==> config.mk <==
export PLATFORM = asap7
export DESIGN_NAME = sprite_rom_arbiter
export DESIGN_NICKNAME = d
export VERILOG_FILES = /design/src/rtl/sprite_pkg.sv /design/src/rtl/rr_arbiter.sv /design/src/rtl/sprite_rom_arbiter.sv
export SDC_FILE = /design/constraint.sdc
export NUM_CORES = 1
export LEC_CHECK = 0
export BUFFER_PORTS_ARGS = -buffer_cell BUFx2_ASAP7_75t_R
export CORE_ASPECT_RATIO = 0.6
export CORE_UTILIZATION = 48
export CORNER = BC
export DETAILED_ROUTE_END_ITERATION = 8
export PLACE_DENSITY = 0.78
export SLEW_MARGIN = 20
export SYNTH_ARGS = -nofsm -noshare
export SYNTH_HDL_FRONTEND = slang
export SYNTH_HIERARCHICAL = 1
export SYNTH_MINIMUM_KEEP_SIZE = 0
export SYNTH_SLANG_ARGS = --single-unit
==> constraint.sdc <==
# times in ps, capacitances in fF
create_clock -name vga_clk -period 220 [get_ports vga_clk]
set_input_delay 11 -clock vga_clk [delete_from_list [all_inputs] [get_ports vga_clk]]
set_output_delay 11 -clock vga_clk [all_outputs]
set_load 1 [all_outputs]
==> src/rtl/sprite_pkg.sv <==
// Shared constants and types for the sprite ROM arbitration slice.
package sprite_pkg;

  localparam int SPRITE_ADDR_W  = 10;
  localparam int SPRITE_DATA_W  = 4;
  localparam int NUM_SPRITE_REQ = 4;

  typedef logic [1:0] req_id_t;

  localparam req_id_t REQ_TANK1  = 2'd0;
  localparam req_id_t REQ_TANK2  = 2'd1;
  localparam req_id_t REQ_BULLET = 2'd2;
  localparam req_id_t REQ_HUD    = 2'd3;

  // Saturating increment for the per-frame grant counter.
  function automatic logic [15:0] sat_inc16(input logic [15:0] v);
    if (v == 16'hFFFF) begin
      return v;
    end else begin
      return v + 16'd1;
    end
  endfunction

endpackage

==> src/rtl/rr_arbiter.sv <==
// Combinational round-robin arbiter with optional fixed priority for requester 0.
module rr_arbiter #(
  parameter int NUM_REQ = 4,
  parameter int ID_W    = 2,
  parameter int PRIO0   = 0
) (
  input  logic [NUM_REQ-1:0] i_req,
  input  logic [ID_W-1:0]    i_ptr,
  output logic [NUM_REQ-1:0] o_gnt,
  output logic [ID_W-1:0]    o_winner,
  output logic               o_valid,
  output logic               o_prio_hit
);

  localparam logic [ID_W:0] N_L = (ID_W+1)'(NUM_REQ);

  logic [ID_W:0] w_idx;

  // Search upward from the pointer with wrap; requester 0 short-circuits when PRIO0 is set.
  always_comb begin
    o_gnt      = '0;
    o_winner   = '0;
    o_valid    = 1'b0;
    o_prio_hit = 1'b0;
    w_idx      = '0;
    if ((PRIO0 != 0) && i_req[0]) begin
      o_valid    = 1'b1;
      o_prio_hit = 1'b1;
      o_winner   = '0;
    end else begin
      for (int k = 0; k < NUM_REQ; k++) begin
        w_idx = {1'b0, i_ptr} + (ID_W+1)'(k);
        if (w_idx >= N_L) begin
          w_idx = w_idx - N_L;
        end else begin
          w_idx = w_idx;
        end
        if (!o_valid && i_req[w_idx[ID_W-1:0]]) begin
          o_valid  = 1'b1;
          o_winner = w_idx[ID_W-1:0];
        end else begin
          o_valid  = o_valid;
        end
      end
    end
    if (o_valid) begin
      o_gnt[o_winner] = 1'b1;
    end else begin
      o_gnt = '0;
    end
  end

endmodule

==> src/rtl/sprite_rom_arbiter.sv <==
// Shares one 1-cycle-latency sprite ROM between pixel-fetch requesters and
// returns each word tagged with its requester id three cycles after the grant.
module sprite_rom_arbiter
  import sprite_pkg::*;
#(
  parameter int NUM_REQ = NUM_SPRITE_REQ,
  parameter int ADDR_W  = SPRITE_ADDR_W,
  parameter int DATA_W  = SPRITE_DATA_W,
  parameter int PRIO0   = 0
) (
  input  logic                         vga_clk,
  input  logic                         reset_n,
  input  logic                         frame_start,
  input  logic [NUM_REQ-1:0]           req,
  input  logic [NUM_REQ*ADDR_W-1:0]    req_addr,
  output logic [NUM_REQ-1:0]           gnt,
  output logic [ADDR_W-1:0]            rom_address,
  input  logic [DATA_W-1:0]            rom_q,
  output logic                         rsp_valid,
  output logic [$clog2(NUM_REQ)-1:0]   rsp_id,
  output logic [DATA_W-1:0]            rsp_data,
  output logic [15:0]                  grant_count
);

  localparam int              ID_W    = $clog2(NUM_REQ);
  localparam logic [ID_W-1:0] LAST_ID = ID_W'(NUM_REQ - 1);

  logic [NUM_REQ-1:0] w_gnt;
  logic [ID_W-1:0]    w_winner;
  logic               w_valid;
  logic               w_prio_hit;

  logic [ID_W-1:0]    r_ptr;
  logic               r_s1_valid;
  logic [ID_W-1:0]    r_s1_id;
  logic               r_s2_valid;
  logic [ID_W-1:0]    r_s2_id;
  logic [15:0]        r_grant_count;

  rr_arbiter #(
    .NUM_REQ (NUM_REQ),
    .ID_W    (ID_W),
    .PRIO0   (PRIO0)
  ) u_rr_arbiter (
    .i_req      (req),
    .i_ptr      (r_ptr),
    .o_gnt      (w_gnt),
    .o_winner   (w_winner),
    .o_valid    (w_valid),
    .o_prio_hit (w_prio_hit)
  );

  // Grant is combinational but forced low while reset is held.
  always_comb begin
    if (reset_n) begin
      gnt = w_gnt;
    end else begin
      gnt = '0;
    end
  end

  // Round-robin pointer: cleared by frame_start, untouched by a fixed-priority win.
  always_ff @(posedge vga_clk or negedge reset_n) begin
    if (!reset_n) begin
      r_ptr <= '0;
    end else if (frame_start) begin
      r_ptr <= '0;
    end else if (w_valid && !w_prio_hit) begin
      r_ptr <= (w_winner == LAST_ID) ? '0 : w_winner + ID_W'(1);
    end else begin
      r_ptr <= r_ptr;
    end
  end

  // Address stage plus the two id/valid stages that track the ROM read.
  always_ff @(posedge vga_clk or negedge reset_n) begin
    if (!reset_n) begin
      rom_address <= '0;
      r_s1_valid  <= 1'b0;
      r_s1_id     <= '0;
      r_s2_valid  <= 1'b0;
      r_s2_id     <= '0;
    end else begin
      if (w_valid) begin
        rom_address <= req_addr[w_winner*ADDR_W +: ADDR_W];
        r_s1_id     <= w_winner;
      end else begin
        rom_address <= rom_address;
        r_s1_id     <= r_s1_id;
      end
      r_s1_valid <= w_valid;
      r_s2_valid <= r_s1_valid;
      r_s2_id    <= r_s1_id;
    end
  end

  // Response stage: id and data only update on a valid beat so they hold when idle.
  always_ff @(posedge vga_clk or negedge reset_n) begin
    if (!reset_n) begin
      rsp_valid <= 1'b0;
      rsp_id    <= '0;
      rsp_data  <= '0;
    end else begin
      rsp_valid <= r_s2_valid;
      if (r_s2_valid) begin
        rsp_id   <= r_s2_id;
        rsp_data <= rom_q;
      end else begin
        rsp_id   <= rsp_id;
        rsp_data <= rsp_data;
      end
    end
  end

  // Per-frame grant counter; a grant in the frame_start cycle is the first of the new frame.
  always_ff @(posedge vga_clk or negedge reset_n) begin
    if (!reset_n) begin
      r_grant_count <= 16'd0;
    end else if (frame_start) begin
      r_grant_count <= w_valid ? 16'd1 : 16'd0;
    end else if (w_valid) begin
      r_grant_count <= sat_inc16(r_grant_count);
    end else begin
      r_grant_count <= r_grant_count;
    end
  end

  assign grant_count = r_grant_count;

endmodule
==> out/qor.txt, run 1 <==
Avg WL per Cell - 1.78 µm
minimum clock period - 224 ps
WP depth - 10
Die Y-Extent - 8.92 µm
Root Driver - BUFx4
Critical Path Start - r_ptr[0]
crit path DAT - 253 ps
most common library cell in the layout ignoring fill and taps - BUFx2
number of global-route vias before repair - 3,088
Mapped Area - 38.3 µm²
slowest stage delay, CP - 44 ps
post-detail-place hpwl - 659 µm
non-filler instance count after layout - 494
CP Buf/Inv Count - 2
final core utilization - 65.9%
number of detailed-route iterations in the first pass - 3
Avg Cell Area, Syn - 0.134 µm²
Critical Path Fanout Max - 19
register clock-pin slew on the reported worst setup and hold paths - 19 ps
RePlAce Congestion - 0.579
total grt overflow - 0
Worst Setup End Kind - register
Syn Inst Count - 285
critical path type - reg -> reg
Seq cells post-synth - 41
Static Leak - 27.2 nW
Core Footprint - 77.6 µm²
clock skew - 2.84 ps
max_slew headroom - 69.0%
final wirelength - 881 µm
r2r startpoint - r_ptr[0]
sequential share of the synthesized area - 40.6%
Synth warnings - 33
Largest delay share family, worst path - compound AO/OA/AOI/OAI gates
Routed Antenna Nets - 0
Worst R2R Path Depth - 10
I/O pins - 88
vias per cell - 6.56
Site Rows - 25
MaxCap Viol Count - 0
Hold Fails Final Rpt - 0
via count - 3,240
diode count - 0
area grow syn2layout - 33.6%
DIE WIDTH - 13.5 µm
Worst-Skew Late Latency - 43 ps
pre-CTS WS - -2.59 ps
pin count of the biggest net entering global routing - 42
post-route design area - 51.2 µm²
CP most frequent cell - AO21x1
Fmax achieved - 4.46 GHz
most frequent cells in the layout - BUFx2, INVx1, DFFASRHQNx1, TIEHIx1, AO21x1
first-pass GRT wire length - 1.38 mm
1st-iter DRT viols - 94
gr usage total - 8.84%
PwrDens - 14,400 mW/mm²
CTS H-tree lvls - 2
Peak supply drop - 3.81 mV
PnR worst setup slack - -4.20 ps
TritonCTS clock tree - done
TritonCTS buffer count - 5
fraction of layout cells with a size suffix above 1 - 49.5%
Required @ worst endpoint - 249 ps
status - complete, but fails checks
period utilisation layout - 102%
slowest cell on the critical path - DFFASRHQNx1
critical path, cell by cell - INVx2, NOR2x1, AO21x1, AO32x1, AOI21x1, BUFx6f, AND2x2, AO21x1, OA22x2, OA21x2
Final #Nets - 494
worst hold slack - 2.97 ps
total power draw - 736 µW
CTS Buffer Depth - 2
Worst setup endpoint - rom_address[4]
Clock Sinks - 41
Initial Utilization - 49.4%
Setup Viol. Count Final - 9
endpoint of the worst register-to-register path - rom_address[4]
Slew @ Worst Pin - 99.3 ps
Placed Cells incl. Taps - 469
flop2flop setup slack - -4 ps
Max Slew Vio Count - 0
library cells used by synthesis - 37
Worst Hold Class - in -> async
unrepaired setup endpoints after global routing - yes
DRC viols - 0
kind of start point of the critical path - register
PortBufs - 87
violated checks - setup timing
DP Area - 48.5 µm²
die area - 121 µm²
setup_tns - -19.9 ps
-- worst min-delay path by stage --
stage              from        endpoint  slack [ps]  cells past startpoint
6_report        reset_n  rom_address[7]           3                      3
5_1_grt        rom_q[2]     rsp_data[2]           2                      4
4_1_cts        rom_q[3]     rsp_data[3]           2                      4
3_5_place_dp   rom_q[3]     rsp_data[3]          25                      2
3_3_place_gp   rom_q[1]     rsp_data[1]          25                      2
2_1_floorplan   reset_n  grant_count[0]          -6                      0
-- timing repair --
| item | in CTS | in global routing |
|---|---|---|
| pin swaps | 1 | 6 |
| setup endpoints to repair | 10 | 13 |
| gates resized for setup | 3 | 7 |
| gates cloned | 0 | 2 |
| hold endpoints to repair | 37 | 0 |
| setup buffers | 1 | 3 |
| hold buffers | 12 | 0 |
-- per-layer routing --
layer | global-route usage, % | routed length, µm | vias up
M4 | 3.50 | 103 | 64
M2 | 20.1 | 318 | 1683
M6 | 0 | 0 | 0
M5 | 3.55 | 59 | 0
M1 | - | - | 1239
M7 | 0 | 0 | -
M3 | 16.3 | 399 | 254
-- cell usage after synthesis --
cell type / n / share of area, %
AO221x2: 1 / 0.42
OR2x2: 3 / 0.68
NAND2x1: 10 / 2.3
DFFASRHQNx1: 41 / 41
INVx1: 50 / 5.7
AO31x2: 4 / 2.4
NOR3x1: 2 / 0.84
AOI211x1: 2 / 0.91
NAND3x2: 1 / 0.76
AO221x1: 1 / 0.38
AND2x4: 1 / 0.38
XOR2x2: 1 / 0.42
OR4x2: 2 / 0.61
OAI21x1: 2 / 0.61
BUFx2: 10 / 1.9
AO32x1: 1 / 0.30
TIEHIx1: 1 / 0.11
AND4x1: 4 / 1.1
OR4x1: 7 / 1.9
AOI221x1: 3 / 1.6
BUFx12f: 1 / 0.68
AND3x2: 1 / 0.27
INVx4: 1 / 0.23
OA21x2: 18 / 4.8
AOI21x1: 7 / 2.1
AO21x1: 34 / 7.8
AND3x1: 3 / 0.68
OA22x2: 9 / 3.4
NOR2x1: 10 / 2.3
TIELOx1: 1 / 0.11
BUFx6f: 4 / 1.5
OA211x2: 11 / 3.3
AND2x2: 28 / 6.4
INVx3: 1 / 0.19
OR3x2: 1 / 0.27
OR3x1: 5 / 1.1
OR5x1: 3 / 0.91
-- worst register-to-register path: cells and delay by family, from the launching register on --
kind                   cells  stage delay [ps]
and+or+nand+nor            2               33
DFF                        1               44
buffers and inverters      2               35
AOI/OAI and AO/OA          6               99
-- logic make-up (layout without fill, tap and decap cells) --
family | count (synthesis) | in the layout | synth area share, %
AOI/OAI and AO/OA | 93 | 93 | 28.1
buffers and inverters | 67 | 184 | 10.2
DFF | 41 | 41 | 40.6
and+or+nand+nor | 81 | 83 | 20.4
other | 2 | 42 | 0.228
xor gates and xnor gates | 1 | 1 | 0.419
-- cell type report --
type,count,area (µm²)
Multi-Input combinational cell,177,19.1
Clock inverter,1,0.102
Sequential cell,41,15.5
Clock buffer,7,0.919
Tie cell,42,1.84
Timing Repair Buffer,124,9.83
Inverter,52,2.41
Fill cell,405,26.5
Tap cell,50,1.46
-- flip-flops by register name (all words and copies together), names as in the netlist --
name         flops
rsp_id           2
rom_address     10
r_s1_id          2
grant_count     16
r_ptr            2
r_s1_valid       1
rsp_data         4
rsp_valid        1
r_s2_valid       1
r_s2_id          2
-- report_power, final --
part           internal [mW]  leakage [nW]  total, mW  switching, mW
Sequential             0.244          4.60      0.253        0.00975
Combinational          0.151          21.7      0.275          0.124
Clock                  0.109         0.843      0.208         0.0987
Total                  0.504          27.2      0.736          0.232
Note: power is estimated with default switching activity, not from simulation.
==> inputs of run 2 (changes only) <==
Settings changed: GPL_TIMING_DRIVEN set to 1, REMOVE_ABC_BUFFERS set to 1.
==> run 2 against run 1 <==
  * The run ends with hold timing unresolved
  * Sequential power about the same
  * Combinational power increased by 1%
  * Routed wire length decreased by 1.7%
  * Flip-flop and latch count unchanged
  * Sequential share of layout area about the same
  * First-iteration DRC count increased by 20%
  * Worst setup slack improved by 4.7 ps
  * Worst hold slack got worse by 3.0 ps
  * Via count increased by 1.3%
  * Largest power group unchanged
==> out/qor.txt, run 2 (synthesis results as in run 1) <==
status - complete, but fails checks
violated checks - hold timing
final wirelength - 866 µm
Worst Hold Class - in -> async
DIE WIDTH - 13.5 µm
most frequent cells in the layout - BUFx2, INVx1, DFFASRHQNx1, TIEHIx1, AO21x1
number of global-route vias before repair - 2,993
max_slew headroom - 77.3%
Core Footprint - 77.6 µm²
first-pass GRT wire length - 1.38 mm
r2r startpoint - r_ptr[1]
setup_tns - 0 ps
Site Rows - 25
Required @ worst endpoint - 250 ps
area grow syn2layout - 33.4%
register clock-pin slew on the reported worst setup and hold paths - 20 ps
Critical Path Fanout Max - 19
most common library cell in the layout ignoring fill and taps - BUFx2
Root Driver - BUFx4
post-detail-place hpwl - 660 µm
vias per cell - 6.62
Max Slew Vio Count - 0
Worst R2R Path Depth - 10
crit path DAT - 250 ps
PortBufs - 87
I/O pins - 88
pin count of the biggest net entering global routing - 32
Slew @ Worst Pin - 72.7 ps
max reg flops - 16
Worst Setup End Kind - register
via count - 3,282
1st-iter DRT viols - 113
Setup Viol. Count Final - 0
Hold Fails Final Rpt - 1
die area - 121 µm²
gr usage total - 8.93%
unrepaired setup endpoints after global routing - yes
critical path type - reg -> reg
Avg WL per Cell - 1.75 µm
Clock Sinks - 41
Routed Antenna Nets - 0
Final #Nets - 496
Initial Utilization - 49.4%
PnR worst setup slack - 0.488 ps
pre-CTS WS - -3.34 ps
TritonCTS clock tree - done
Peak supply drop - 3.83 mV
number of detailed-route iterations in the first pass - 3
DRC viols - 0
TritonCTS buffer count - 5
kind of start point of the critical path - register
Die Y-Extent - 8.92 µm
Static Leak - 26.8 nW
Fmax achieved - 4.56 GHz
CTS Buffer Depth - 2
fraction of layout cells with a size suffix above 1 - 49.8%
diode count - 0
minimum clock period - 220 ps
RePlAce Congestion - 0.579
Worst-Skew Late Latency - 43 ps
clock skew - 2.71 ps
total grt overflow - 0
Critical Path Start - r_ptr[1]
period utilisation layout - 99.8%
MaxCap Viol Count - 0
worst hold slack - -0.0555 ps
CTS H-tree lvls - 2
PwrDens - 13,700 mW/mm²
[run 2: changes by cell type in the layout (fill, tap and decap cells not counted), sizes merged]
cell / before / now
NAND2: 11 / 10
BUF: 131 / 132
INV: 53 / 55
[run 2: layout make-up]
cell class / instances / area, µm²
clock buffer: 5 / 0.510
fill: 416 / 26.5
timing repair buffer: 127 / 10.1
inverter: 52 / 2.38
tie: 42 / 1.84
tap: 50 / 1.46
clock inverter: 3 / 0.262
sequential: 41 / 15.5
multi-input combinational: 176 / 19.0
[run 2: what timing repair did]
| action | CTS | global route |
|---|---|---|
| gates resized for setup | 3 | 4 |
| endpoints found under the setup margin | 9 | 12 |
| pin swaps | 0 | 1 |
| cloned | 1 | 0 |
| setup buffers | 2 | 4 |
| endpoints found under the hold margin | 31 | 0 |
| hold buffers | 13 | 0 |
[run 2: worst paths after layout]
check                      slack (ps)        endpoint
hold / removal                  -0.06  rom_address[8]
hold reg to reg                    31      r_s2_valid
setup reg to reg                  0.5  rom_address[3]
setup / recovery                  0.5  rom_address[3]
max in group asynchronous         197  grant_count[4]
min in group vga_clk                2     rsp_data[0]
[run 2: metrics by stage]
stage	cell area (µm²)	hold slack [ps]	utilization [%]	power [mW]	instances
6_report	51.1	-0.0555	65.8	0.702	496
5_1_grt	51.1	0.903	65.8	0.724	496
4_1_cts	50.6	1.87	65.2	0.696	492
3_5_place_dp	48.4	22.8	62.4	0.518	468
3_3_place_gp	48.4	22.5	62.4	0.515	468
2_1_floorplan	38.5	-5.90	-	0.426	310
[run 2: critical path, cell delays in order (launching register included)]
cell	delay, ps
DFFASRHQNx1	44
INVx2	9
BUFx6f	15
AO21x1	14
AO32x1	23
AOI21x1	16
BUFx6f	20
AND2x2	16
AO21x1	11
OA22x2	16
OA21x2	15
[run 2: per-layer routing]
metal	global-route usage (%)	vias to the layer above	wire (µm)
M4	3.96	56	110
M7	0	-	0
M6	0	0	0
M1	-	1242	-
M3	16.0	262	379
M5	2.46	0	34
M2	21.4	1722	341
[run 2: report_power, final]
part	internal (mW)	switching, mW
clock network	0.0639	0.105
logic	0.156	0.123
registers	0.243	0.0108
total	0.463	0.238
==> inputs of run 3 (changes only) <==
Settings changed: GPL_TIMING_DRIVEN 1 to 0.
==> run 3 against run 2 <==
  * Highest routed layer unchanged
  * Die area did not move
  * Flip-flop and latch count did not move
  * Via count fell by 1.0%
  * Largest power group unchanged
  * The flow finishes with violations (setup timing)
  * Cell count fell by 2.2%
==> out/qor.txt, run 3 (synthesis results as in run 1) <==
status - complete, but fails checks
violated checks - setup timing
Final #Nets - 485
max reg flops - 16
area grow syn2layout - 31.1%
critical path type - reg -> reg
most frequent cells in the layout - BUFx2, INVx1, DFFASRHQNx1, TIEHIx1, AO21x1
total power draw - 738 µW
register clock-pin slew on the reported worst setup and hold paths - 19 ps
number of detailed-route iterations in the first pass - 3
Hold Fails Final Rpt - 0
area occupied by multi-input gates - 19.1 µm²
Avg WL per Cell - 1.80 µm
1st-iter DRT viols - 77
Worst-Skew Late Latency - 42 ps
Required @ worst endpoint - 249 ps
first-pass GRT wire length - 1.43 mm
Max Slew Vio Count - 0
Die Y-Extent - 8.92 µm
unrepaired setup endpoints after global routing - yes
DR WL M3 - 379 µm
Peak supply drop - 3.95 mV
Core Footprint - 77.6 µm²
final wirelength - 873 µm
TritonCTS clock tree - done
I/O pins - 88
most common library cell in the layout ignoring fill and taps - BUFx2
Worst Setup End Kind - register
Critical Path Fanout Max - 10
crit path DAT - 257 ps
via count - 3,249
PnR worst setup slack - -8.46 ps
M4 wire length - 116 µm
fraction of layout cells with a size suffix above 1 - 48.5%
TritonCTS buffer count - 5
Worst Hold Class - in -> reg
Worst R2R Path Depth - 8
non-filler instance count after layout - 485
r2r startpoint - r_ptr[1]
total grt overflow - 0
Routed Antenna Nets - 0
Setup Viol. Count Final - 10
kind of start point of the critical path - register
MaxCap Viol Count - 0
Worst setup endpoint - rom_address[7]
fillers - 438
number of global-route vias before repair - 3,074
pin count of the biggest net entering global routing - 46
flop2flop setup slack - -8 ps
clock skew - 2.28 ps
FF/Latch Area - 15.5 µm²
Critical Path Start - r_ptr[1]
Static Leak - 25.5 nW
Clock Sinks - 41
CTS H-tree lvls - 2
gr usage total - 9.32%
minimum clock period - 228 ps
Root Driver - BUFx4
Site Rows - 25
CTS Buffer Depth - 2
endpoint of the worst register-to-register path - rom_address[7]
max_slew headroom - 53.5%
period utilisation layout - 104%
Highest Signal Layer - M5
die area - 121 µm²
DRC viols - 0
DIE WIDTH - 13.5 µm
diode count - 0
WL M2 - 338 µm
Slew @ Worst Pin - 149 ps
Placed Cells incl. Taps - 447
PwrDens - 14,700 mW/mm²
vias per cell - 6.70
Initial Utilization - 49.4%
PortBufs - 87
post-detail-place hpwl - 607 µm
Fmax achieved - 4.38 GHz
RePlAce Congestion - 0.567
[run 3: changes by cell type in the layout (fill, tap and decap cells not counted), moves of 2 or more]
| cell | previous run | this run |
|---|---|---|
| BUFx3 | 19 | 11 |
| BUFx6f | 8 | 4 |
| AOI21x1 | 7 | 9 |
| BUFx12 | 0 | 2 |
| OR4x1 | 7 | 5 |
| OR4x2 | 2 | 4 |
[run 3: worst min path at each step]
stage                     startpoint        endpoint  slack, ps  depth (start not counted)
after global placement      rom_q[3]     rsp_data[3]         25                          2
final                       rom_q[0]     rsp_data[0]          4                          4
after detailed placement    rom_q[3]     rsp_data[3]         26                          2
after floorplan              reset_n  grant_count[0]         -6                          0
after global routing        rom_q[3]     rsp_data[3]          2                          4
after CTS                   rom_q[3]     rsp_data[3]          3                          4
[run 3: per-layer routing]
layer  global-route usage (%)  vias up
M1                          -     1223
M4                       4.40       56
M6                          0        0
M5                       3.15        0
M2                       21.2     1743
M3                       17.0      227
M7                          0        -
[run 3: what timing repair did]
item / 4_1_cts / 5_1_grt
setup buffers: 14 / 2
pin swaps: 1 / 5
gates resized for setup: 10 / 0
endpoints found under the hold margin: 46 / 0
gates cloned: 3 / 0
setup endpoints to repair: 28 / 17
hold buffers: 12 / 0
[run 3: final cells by class]
type                    instances  area share [%]
flip-flops and latches         41            30.9
inverters                      52            4.82
repair buffers                114            17.4
tie cells                      42            3.66
clock buffers                   8            2.09
well taps                      50            2.90
repair inverters                1           0.116
multi-input cells             177            38.0
[run 3: power breakdown]
group | total (mW) | leakage, nW | switching [mW] | internal [mW]
Combinational | 0.268 | 20.0 | 0.122 | 0.146
Sequential | 0.256 | 4.60 | 0.0117 | 0.244
Clock | 0.215 | 0.881 | 0.0934 | 0.121
Total | 0.738 | 25.5 | 0.227 | 0.511
[run 3: critical path, stage by stage, from the launching register on]
cell and delay, ps:
DFFASRHQNx1 46, INVx3 11, BUFx6f 15, OR3x1 20
OA211x2 27, AOI21x1 26, OR2x6 30, OA22x2 18
OA21x2 16
[run 3: through the flow]
step | setup slack [ps] | utilization (%) | cell area (µm²) | hold WS, ps | setup TNS (ps)
6_report | -8.46 | 64.7 | 50.2 | 3.87 | -68.3
5_1_grt | -15.6 | 64.7 | 50.2 | 2.06 | -135
3_3_place_gp | -116 | 59.6 | 46.3 | 25.5 | -1733
2_1_floorplan | -82.1 | - | 38.5 | -5.90 | -755
4_1_cts | -8.08 | 64.6 | 50.2 | 2.70 | -68.5
3_5_place_dp | -123 | 59.6 | 46.3 | 25.7 | -1838
